File: src/rtl/mealy_pkg.sv
// Shared constants and elaboration-time helpers for the Mealy sequence detector family.
package mealy_pkg;

    localparam int unsigned PAT_MAX_W = 16;

    // Longest prefix of pat (first bit at pat[pw-1]) that is a suffix of
    // (first len pattern bits followed by b); capped at pw-1 so a full match
    // is never reported here.
    function automatic int kmp_fallback(input int len, input logic b,
                                        input logic [15:0] pat, input int pw);
        int   res;
        int   j;
        logic ok;
        logic sb;
        res = 0;
        for (int k = 16; k >= 1; k--) begin
            if (res == 0 && k <= len + 1 && k < pw) begin
                ok = 1'b1;
                for (int i = 0; i < 16; i++) begin
                    if (i < k) begin
                        j  = len + 1 - k + i;
                        sb = (j < len) ? pat[4'(pw - 1 - j)] : b;
                        if (pat[4'(pw - 1 - i)] != sb) begin
                            ok = 1'b0;
                        end
                    end
                end
                if (ok) begin
                    res = k;
                end
            end
        end
        return res;
    endfunction

    // Length of the longest proper border of the pattern.
    function automatic int border_len(input logic [15:0] pat, input int pw);
        int   res;
        logic ok;
        res = 0;
        for (int k = 15; k >= 1; k--) begin
            if (res == 0 && k < pw) begin
                ok = 1'b1;
                for (int i = 0; i < 15; i++) begin
                    if (i < k && pat[4'(pw - 1 - i)] != pat[4'(k - 1 - i)]) begin
                        ok = 1'b0;
                    end
                end
                if (ok) begin
                    res = k;
                end
            end
        end
        return res;
    endfunction

    // Increment v, holding at the all-ones value of a w-bit counter.
    function automatic logic [31:0] sat_inc(input logic [31:0] v, input int unsigned w);
        logic [31:0] max_v;
        max_v = (w >= 32) ? 32'hFFFF_FFFF : ((32'(1) << w) - 32'(1));
        return (v >= max_v) ? v : v + 32'(1);
    endfunction

endpackage

File: src/rtl/mealy_seq_next.sv
// Combinational next-prefix logic: maps (state, bit, overlap_en) to next state and hit.
module mealy_seq_next
    import mealy_pkg::*;
#(
    parameter int unsigned           PATTERN_W = 4,
    parameter logic [PATTERN_W-1:0]  PATTERN   = 4'b1011,
    parameter int unsigned           ST_W      = $clog2(PATTERN_W)
) (
    input  logic [ST_W-1:0] state,
    input  logic            in_bit,
    input  logic            overlap_en,
    output logic [ST_W-1:0] next_state_c,
    output logic            hit_c
);

    localparam int unsigned NUM_ST  = 1 << ST_W;
    localparam int unsigned BORDER  = int'(border_len(16'(PATTERN), int'(PATTERN_W)));
    localparam logic [ST_W-1:0] LAST_ST = ST_W'(PATTERN_W - 1);

    logic [ST_W-1:0] fb0_tbl [NUM_ST];
    logic [ST_W-1:0] fb1_tbl [NUM_ST];

    // Elaboration-time fallback tables, one entry per prefix length and input bit.
    for (genvar s = 0; s < NUM_ST; s++) begin : g_tbl
        if (s < PATTERN_W) begin : g_used
            assign fb0_tbl[s] = ST_W'(kmp_fallback(s, 1'b0, 16'(PATTERN), int'(PATTERN_W)));
            assign fb1_tbl[s] = ST_W'(kmp_fallback(s, 1'b1, 16'(PATTERN), int'(PATTERN_W)));
        end else begin : g_unused
            assign fb0_tbl[s] = '0;
            assign fb1_tbl[s] = '0;
        end
    end

    // Extend or fall back; on a full match restart at the border or at zero.
    always_comb begin
        hit_c        = (state == LAST_ST) && (in_bit == PATTERN[0]);
        next_state_c = in_bit ? fb1_tbl[state] : fb0_tbl[state];
        if (hit_c) begin
            next_state_c = overlap_en ? ST_W'(BORDER) : '0;
        end
    end

endmodule

File: src/rtl/mealy_seq_detector.sv
// Parametrised Mealy serial pattern detector with overlap control and saturating match counter.
module mealy_seq_detector
    import mealy_pkg::*;
#(
    parameter int unsigned           PATTERN_W = 4,
    parameter logic [PATTERN_W-1:0]  PATTERN   = 4'b1011,
    parameter int unsigned           CNT_W     = 8,
    parameter int unsigned           ST_W      = $clog2(PATTERN_W)
) (
    input  logic             clk,
    input  logic             areset,
    input  logic             in_valid,
    input  logic             in,
    input  logic             overlap_en,
    input  logic             clr,
    output logic             match,
    output logic [ST_W-1:0]  state_o,
    output logic [CNT_W-1:0] match_cnt
);

    if (PATTERN_W < 2 || PATTERN_W > PAT_MAX_W) begin : g_bad_width
        $error("mealy_seq_detector: PATTERN_W must be in 2..16");
    end
    if (ST_W < $clog2(PATTERN_W) || CNT_W < 1 || CNT_W > 32) begin : g_bad_param
        $error("mealy_seq_detector: ST_W or CNT_W out of range");
    end

    logic [ST_W-1:0]  state_q, state_d;
    logic [CNT_W-1:0] cnt_q, cnt_d;
    logic [ST_W-1:0]  next_state_c;
    logic             hit_c;

    mealy_seq_next #(
        .PATTERN_W (PATTERN_W),
        .PATTERN   (PATTERN),
        .ST_W      (ST_W)
    ) u_next (
        .state        (state_q),
        .in_bit       (in),
        .overlap_en   (overlap_en),
        .next_state_c (next_state_c),
        .hit_c        (hit_c)
    );

    // State and counter registers; areset wipes any partial match.
    always_ff @(posedge clk or posedge areset) begin
        if (areset) begin
            state_q <= '0;
            cnt_q   <= '0;
        end else begin
            state_q <= state_d;
            cnt_q   <= cnt_d;
        end
    end

    // Next state: clr beats in_valid; idle cycles hold.
    always_comb begin
        state_d = state_q;
        cnt_d   = cnt_q;
        if (clr) begin
            state_d = '0;
            cnt_d   = '0;
        end else if (in_valid) begin
            state_d = next_state_c;
            if (hit_c) begin
                cnt_d = CNT_W'(sat_inc(32'(cnt_q), CNT_W));
            end
        end
    end

    // Mealy match output, valid in the same cycle as the final pattern bit.
    always_comb begin
        match = 1'b0;
        if (in_valid && !clr) begin
            match = hit_c;
        end
    end

    assign state_o   = state_q;
    assign match_cnt = cnt_q;

endmodule
File: config.mk
export PLATFORM = asap7
export DESIGN_NAME = mealy_seq_detector
export DESIGN_NICKNAME = d
export VERILOG_FILES = /design/src/rtl/mealy_pkg.sv /design/src/rtl/mealy_seq_next.sv /design/src/rtl/mealy_seq_detector.sv
export SDC_FILE = /design/constraint.sdc
export NUM_CORES = 1
export LEC_CHECK = 0
export BUFFER_PORTS_ARGS = -buffer_cell BUFx2_ASAP7_75t_R
export CAP_MARGIN = 20
export CORE_ASPECT_RATIO = 0.9
export CORE_MARGIN = 1.2
export CORE_UTILIZATION = 40
export CORNER = WC
export DETAILED_ROUTE_END_ITERATION = 8
export PLACE_DENSITY = 0.72
export SYNTH_ARGS = -nofsm -noshare
export SYNTH_HDL_FRONTEND = slang
export SYNTH_SLANG_ARGS = --single-unit
File: constraint.sdc
# times in ps, capacitances in fF
create_clock -name clk -period 940 [get_ports clk]
set_input_delay 188 -clock clk [delete_from_list [all_inputs] [get_ports clk]]
set_output_delay 188 -clock clk [all_outputs]
set_load 2 [all_outputs]
==> results of run 1 <==
## power by group
part | switching, mW | internal, mW | leakage (nW)
Sequential | 0.000154 | 0.00560 | 18.3
Clock | 0.00350 | 0.00532 | 6.13
Combinational | 0.00106 | 0.000608 | 94.5
## kinds of logic after synthesis
family	Yosys count	share of synthesized area, %
AO/OA/AOI/OAI	13	16.61
other	1	0.4934
AND/OR/NAND/NOR	26	28.13
buffers and inverters	18	12.01
flip-flops	10	42.76
## registers in the layout, indices dropped and copies added, names as in the netlist
signal and flops:
match_cnt 8, state_o 2
## layout make-up
cell class	instances	area (um2)
well taps	30	0.8748
tie cells	10	0.4374
repair buffers	16	1.166
fillers	121	8.661
multi-input cells	39	3.966
inverters	14	0.6124
flip-flops and latches	10	3.791
clock buffers	4	0.3937
## per-stage QoR
| step | utilization [%] | std cells | hold slack, ps | setup slack [ps] | cell area, um2 |
|---|---|---|---|---|---|
| final | 56.48 | 123 | 89.24 | 367.5 | 11.24 |
| after global routing | 56.48 | 123 | 93.49 | 355.3 | 11.24 |
| after CTS | 56.48 | 123 | 89.65 | 366.6 | 11.24 |
| after detailed placement | 54.51 | 119 | 90.30 | 367.3 | 10.85 |
| after global placement | 54.51 | 119 | 90.70 | 370.9 | 10.85 |
| after floorplan | - | 77 | 84.00 | 429.4 | 9.258 |
## synth_stat cells (2+ instances only)
cell	number
OR3x1	7
OA211x2	2
AND3x1	5
AO21x1	2
OR5x1	3
OAI21x1	4
DFFASRHQNx1	10
INVx1	14
OR4x2	3
NOR2x1	3
OA21x2	3
BUFx6f	2
## worst max-delay path: stages
cell and delay [ps]:
BUFx2 24, INVx1 24, OR4x1 90, NOR2x1 22, BUFx2 36
## metal layers
layer  vias up  part of all wire [%]  wire (um)
M6           0                     0          0
M3          34                    44         73
M4          11                    10         17
M2         367                    40         66
M1         272                     -          -
M7           -                     0          0
M5           0                   4.8          8
## path summary, 6_finish.rpt
kind,to,from,slack [ps]
min,match_cnt[7],match_cnt[7],89
min in group asynchronous,match_cnt[2],areset,155
min reg2reg,match_cnt[7],match_cnt[7],89
max,match,in_valid,368
max in group asynchronous,state_o[0],areset,751
max reg2reg,match_cnt[6],match_cnt[0],511
==> metrics, run 1 <==
Post-Route WL 165 um; sequential share of the synthesized area 42.76%; Die X 7.362 um; kind of critical path in -> out; routed len/inst 1.341 um; Peak Freq 1.747 GHz; # rows 15; Die Height 6.866 um; Initial DRC Count 11; FFs w/ async S/R, synth 100.0%; synth unique cells 22; Peak VDD IR 509.9 uV; Hold Buf Count CTS 0; Arr. time, crit path 385 ps; post-synthesis cell area 8.865 um2; GPL Wtd Cong 0.4512; fin. max-slew vios 0; Synth top area share 42.76%; GRT overflow 0; RSZ-0062 raised after global routing false; Post-Syn Instances 68; Req. time, crit path 752 ps; Initial Util 44.54%; largest net degree at the start of global routing 11; leakage 118.9 nW; endpoint type of the worst setup path output pin; most frequent cells in the layout BUFx2 (19), INVx1 (14), DFFASRHQNx1 (10), TIEHIx1 (10), OR3x1 (7); Post-DRT Antenna Nets 0; final hold vios 0; Final Skew 4.450 ps; diode count 0; vias in the first global route 603; DR pass1 iterations 2; relative max-transition margin 58.52%; gr usage total 4.414%; Synth area leader DFFASRHQNx1; M3 layer usage reported by global route 7.112%; Skew-Pair Late Insertion Delay 59 ps; global route hottest layer M2; Post-CTS Resized 0; Critical Path Start Type primary input; Final Setup Violations 0; I/O pin count 17; clk slew on worst S/H paths 32 ps; Layout Nets 100; Layout area overhead 26.80%; Slew @ Worst Pin 132.7 ps; CTS Buffer Depth 2; Core ar. 19.90 um2; hold path depth 1; pwr dens 1456 nW/um2; Main synth FF type DFFASRHQNx1; commonest non-fill, non-tap cell in the layout BUFx2; grt M4 use 2.140%; Sink Count 10; minimum clock period 572.5 ps; via-per-instance ratio 5.561; die area 50.55 um2; top cells by area, synth DFFASRHQNx1 (43%), INVx1 (6.9%), OR3x1 (6.9%); Final HPWL DP 128.2 um; Worst R2R Path Depth 4; grt M2 use 9.915%; H-tree Lvls 1; Tightest Hold Check Type reg -> reg; Max Cap Viol 0; Overall Power 0.01637 mW; Vias 684; DRC viols 0; post-synthesis register bit count 10; CP max FO 6; CTS Buf Count 3; share of cells above drive strength 1 32.26%; first-pass GRT wire length 273 um; post-route clock period utilization 60.90%; CTS tree built; setup tns final 0 ps; yosys warns 1; clock root cell BUFx2; IO buf count 16; Avg Inst Size Synth 0.1304 um2; status finished, final reports clean; # Post-CTS Setup Buffers 0
Power figures use the tool's default switching activity.
==> run 2, diff against run 1 <==
- PLACE_DENSITY: 0.72 -> 0.74
- clock period: 940 -> 490 ps (I/O delays scaled with it)
==> run 2 against run 1 <==
  * Sequential power increased by 92%
  * Power increased by 90%
  * Clock skew decreased by 0.45 ps
  * First-iteration DRC count increased by 27%
  * Die area unchanged
  * Largest cell class unchanged
  * Highest routed layer unchanged
==> metrics, run 2 (synthesized netlist as in run 1, its figures left out) <==
Slew @ Worst Pin 132.0 ps; Max Cap Viol 0; WP buf/inv 1; Skew-Pair Late Insertion Delay 58 ps; Die Height 6.866 um; CTS Buf Count 3; # Post-CTS Setup Buffers 0; Final HPWL DP 137.9 um; Final Skew 3.995 ps; Post-Route WL 173 um; worst path cell trace OR4x1, NOR2x1, BUFx2; share of cells above drive strength 1 32.98%; DR pass1 iterations 2; Layout Nets 101; Initial Util 44.54%; CTS tree built; delay-heaviest family, CP flip-flops; post-route clock period utilization 88.08%; endpoint type of the worst setup path output pin; CP max FO 6; routed len/inst 1.395 um; relative max-transition margin 58.75%; Peak Freq 2.317 GHz; Critical Path Start Type register; Arr. time, crit path 334 ps; minimum clock period 431.6 ps; clk slew on worst S/H paths 31 ps; leakage 120.5 nW; clock root cell BUFx2; largest net degree at the start of global routing 11; Die X 7.362 um; final hold vios 0; Vias 682; Initial DRC Count 14; die area 50.55 um2; diode count 0; Hold WS 53.91 ps; Largest register FFs 8; status finished, final reports clean; CP max stage delay 120 ps; setup tns final 0 ps; commonest non-fill, non-tap cell in the layout BUFx2; Critical-path top delay cell DFFASRHQNx1; Overall Power 0.03113 mW; Layout area overhead 27.63%; CTS Buffer Depth 2; Final WS setup 58.39 ps; dpl ws 84.80 ps; Final Setup Violations 0; # rows 15; fill cell count 116; pwr dens 2751 nW/um2; IO buf count 16; fin. max-slew vios 0; Core ar. 19.90 um2; I/O pin count 17; Sink Count 10; Post-CTS Resized 0; Peak VDD IR 1039 uV; gr usage total 4.516%; H-tree Lvls 1; first-pass GRT wire length 285 um; DRC viols 0; via-per-instance ratio 5.500; vias in the first global route 675; Req. time, crit path 392 ps; GPL Wtd Cong 0.4624; most frequent cells in the layout BUFx2 (20), INVx1 (14), DFFASRHQNx1 (10), TIEHIx1 (10), OR3x1 (7); Hold Buf Count CTS 0; kind of critical path reg -> out; Post-DRT Antenna Nets 0; Tightest Hold Check Type in -> reg; GRT overflow 0; RSZ-0062 raised after global routing false
run 2: cell types whose count changed in the layout (fill, tap and decap cells not counted):
cell,before,now
BUFx2,19,20
run 2: area by class of cell:
| cell class | instances | area, um2 | share of cell area [%] |
|---|---|---|---|
| well taps | 30 | 0.8748 | 7.732 |
| repair buffers | 17 | 1.239 | 10.95 |
| clock buffers | 4 | 0.3937 | 3.479 |
| tie cells | 10 | 0.4374 | 3.866 |
| inverters | 14 | 0.6124 | 5.412 |
| multi-input cells | 39 | 3.966 | 35.05 |
| flip-flops and latches | 10 | 3.791 | 33.51 |
run 2: final timing paths:
| check | cells after the start | to | startpoint | slack, ps |
|---|---|---|---|---|
| min | 2 | match_cnt[7] | clr | 54 |
| max | 3 | match | state_o[0] | 58 |
| min in group asynchronous | 2 | match_cnt[7] | areset | 66 |
| max reg2reg | 4 | match_cnt[6] | match_cnt[1] | 81 |
| max in group asynchronous | 2 | state_o[0] | areset | 391 |
| min reg2reg | 1 | match_cnt[7] | match_cnt[7] | 91 |
run 2: through the flow:
step	area, um2	util, %	cells
floorplan	9.258	-	77
global placement	10.92	54.87	120
detailed placement	10.92	54.87	120
CTS	11.31	56.85	124
global route	11.31	56.85	124
finish	11.31	56.85	124
run 2: power by group:
group	leakage [nW]	internal (mW)	switching (mW)
combinational	96.1	0.00117	0.00206
clock	6.13	0.0102	0.00653
sequential	18.3	0.0107	0.000287
total	120	0.0221	0.00888
run 2: worst register-to-register path: stages (launching register included):
cell         delay [ps]
DFFASRHQNx1         122
OR3x1                64
OR5x1               105
OR3x1                61
OA211x2              51
run 2: metal layers:
| layer | vias up | part of all wire (%) | GRT usage, % | routed length [um] |
|---|---|---|---|---|
| M7 | - | 0 | 0 | 0 |
| M6 | 0 | 0 | 0 | 0 |
| M5 | 0 | 4.6 | 2.632 | 8 |
| M4 | 9 | 7.5 | 1.627 | 13 |
| M3 | 27 | 49 | 8.571 | 84 |
| M2 | 372 | 39 | 9.308 | 67 |
| M1 | 274 | - | - | - |
==> run 3, diff against run 2 <==
- PLACE_DENSITY: 0.74 -> 0.71
- SYNTH_HIERARCHICAL: default -> 1
- SYNTH_MINIMUM_KEEP_SIZE: default -> 0
- clock period: 490 -> 470 ps (I/O delays scaled with it)
==> run 3 against run 2 <==
  * Register-to-register slack worse by 2 ps
  * Highest routed layer unchanged
  * Clock-buffer cell count is 1 lower
  * Sequential share of layout area is 0.17 points lower
  * Synthesized cell count is 5.9% higher
  * Utilization is 4.4 points lower
  * Hold slack worse by 0.56 ps
  * Cell count is 1.6% higher
  * Via count is 1.9% higher
  * Setup slack worse by 40 ps
==> metrics, run 3 <==
sequential share of the synthesized area 40.62%; Pint 0.01821 mW; DR pass1 iterations 2; Req. time, crit path 376 ps; setup tns final 0 ps; Tightest Hold Check Type in -> reg; post-synthesis register bit count 10; commonest non-fill, non-tap cell in the layout BUFx2; gr usage total 4.109%; kind of critical path reg -> out; CTS tree built; yosys warns 33; diode count 0; Reg2Reg Launch Point state_o[0]; CP Launch Point state_o[0]; Peak VDD IR 1191 uV; Critical Path Start Type register; fin util 52.42%; switching share of power 31.99%; Overall Power 0.02695 mW; Slew @ Worst Pin 130.3 ps; Synth top area share 40.62%; FFs w/ async S/R, synth 100.0%; Hold Path End match_cnt[7]; Clock Power Share 40.2%; Die Height 6.982 um; # rows 16; Layout Nets 102; via-per-instance ratio 5.516; Synth area leader DFFASRHQNx1; top cells by area, synth DFFASRHQNx1 (41%), INVx1 (6.6%), OA211x2 (6.2%); Post-CTS Resized 0; Final Setup Violations 0; Vias 695; Hold Buf Count CTS 0; r2r setup slk 79 ps; routed wl M3 86 um; CTS Buffer Depth 2; Initial Util 43.01%; Worst R2R Path Depth 6; Arr. time, crit path 357 ps; Final HPWL DP 135 um; Sink Count 10; DRC viols 0; combinational share of power 16.1%; GPL Wtd Cong 0.4737; Main synth FF type DFFASRHQNx1; Post-DRT Antenna Nets 0; Peak Freq 2.216 GHz; largest net degree at the start of global routing 11; HP Start clr; synth unique cells 23; Avg Inst Size Synth 0.1296 um2; post-route clock period utilization 96.03%; relative max-transition margin 59.29%; clock root cell BUFx2; pwr dens 2370 nW/um2; share of cells above drive strength 1 36.17%; # Post-CTS Setup Buffers 0; sw power 0.008623 mW; first-pass GRT wire length 277 um; M2 WL 59 um; CTS Buf Count 3; Largest register FFs 8; I/O pin count 17; fin. max-slew vios 0; Layout area overhead 21.88%; most frequent cells in the layout BUFx2 (19), INVx1 (14), DFFASRHQNx1 (10), TIEHIx1 (10); RSZ-0062 raised after global routing false; Die X 7.491 um; WL M4 13 um; Reg power frac 43.7%; vias in the first global route 672; Critical R2R Capture match_cnt[6]; GRT overflow 0; routed len/inst 1.325 um; Initial DRC Count 3; minimum clock period 451.4 ps; IO buf count 16; endpoint type of the worst setup path output pin; Core ar. 21.70 um2; final hold vios 0; die area 52.30 um2; Post-Syn Instances 72; H-tree Lvls 1; most numerous cell in the Yosys netlist INVx1; status finished, final reports clean; hold path depth 2; Post-synth top cells INVx1 (14), DFFASRHQNx1 (10), AND3x1 (5), NAND2x1 (5), OA211x2 (5); Skew-Pair Late Insertion Delay 56 ps; Max Cap Viol 0; Hold WS 53.35 ps; Post-Route WL 167 um; CP max FO 5; clk slew on worst S/H paths 26 ps; leakage 119.9 nW; Final Skew 3.633 ps; post-synthesis cell area 9.331 um2
run 3: changes by cell type after synthesis, moves of 2 or more:
cell     delta
NAND2x1     +4
OA211x2     +3
OR3x1       -3
OR4x2       -3
AND2x2      +2
AO21x1      -2
NOR2x1      -2
OR4x1       +2
run 3: how the worst max path moves through the flow:
stage | endpoint | slack, ps
floorplan | match_cnt[6] | 59
global placement | match_cnt[6] | 85
detailed placement | match_cnt[6] | 82
CTS | match | 18
global route | match | 5
finish | match | 19
run 3: worst max-delay path, stage by stage (launching register included):
cell and delay (ps):
DFFASRHQNx1 99, INVx1 46, AND3x1 55, AND2x2 40
AND2x2 31, BUFx2 30
run 3: metal layers:
layer  vias up  track usage (%)  part of all wire [%]
M4          12            2.411                   7.8
M1         270                -                     -
M3          32            8.288                    51
M2         381            7.846                    35
M6           0                0                     0
M5           0            1.537                   4.8
M7           -                0                     0
run 3: metrics by stage:
stage	setup slack [ps]	instances	instance area, um2
finish	18.65	126	11.37
CTS	17.74	126	11.37
global placement	85.44	123	11.15
detailed placement	81.88	123	11.15
floorplan	58.97	81	9.725
global route	4.595	126	11.37
run 3: cell type report:
type                            count  area (um2)
Timing Repair Buffer               16       1.166
Clock buffer                        3      0.2187
Fill cell                         127       10.32
Tie cell                           10      0.4374
Inverter                           15      0.6707
Sequential cell                    10       3.791
Tap cell                           32      0.9331
Multi-Input combinational cell     40       4.155
run 3: cells by family (layout without fill, tap and decap cells):
kind of cell / count (synthesis) / after routing / synth area share (%)
xor+xnor: 1 / 1 / 1.719
compound gates: 14 / 14 / 17.50
buf+inv: 21 / 34 / 14.37
flops: 10 / 10 / 40.62
simple gates: 25 / 25 / 25.31
other cells: 1 / 10 / 0.4688
run 3: power groups by stage:
stage | Sequential, mW | Clock (mW) | Combinational (mW)
after floorplan | 0.0120 | 0 | 0.00325
after global placement | 0.0121 | 0 | 0.00428
after detailed placement | 0.0121 | 0 | 0.00430
after CTS | 0.0118 | 0.0111 | 0.00433
after global routing | 0.0118 | 0.0118 | 0.00462
final | 0.0118 | 0.0108 | 0.00433
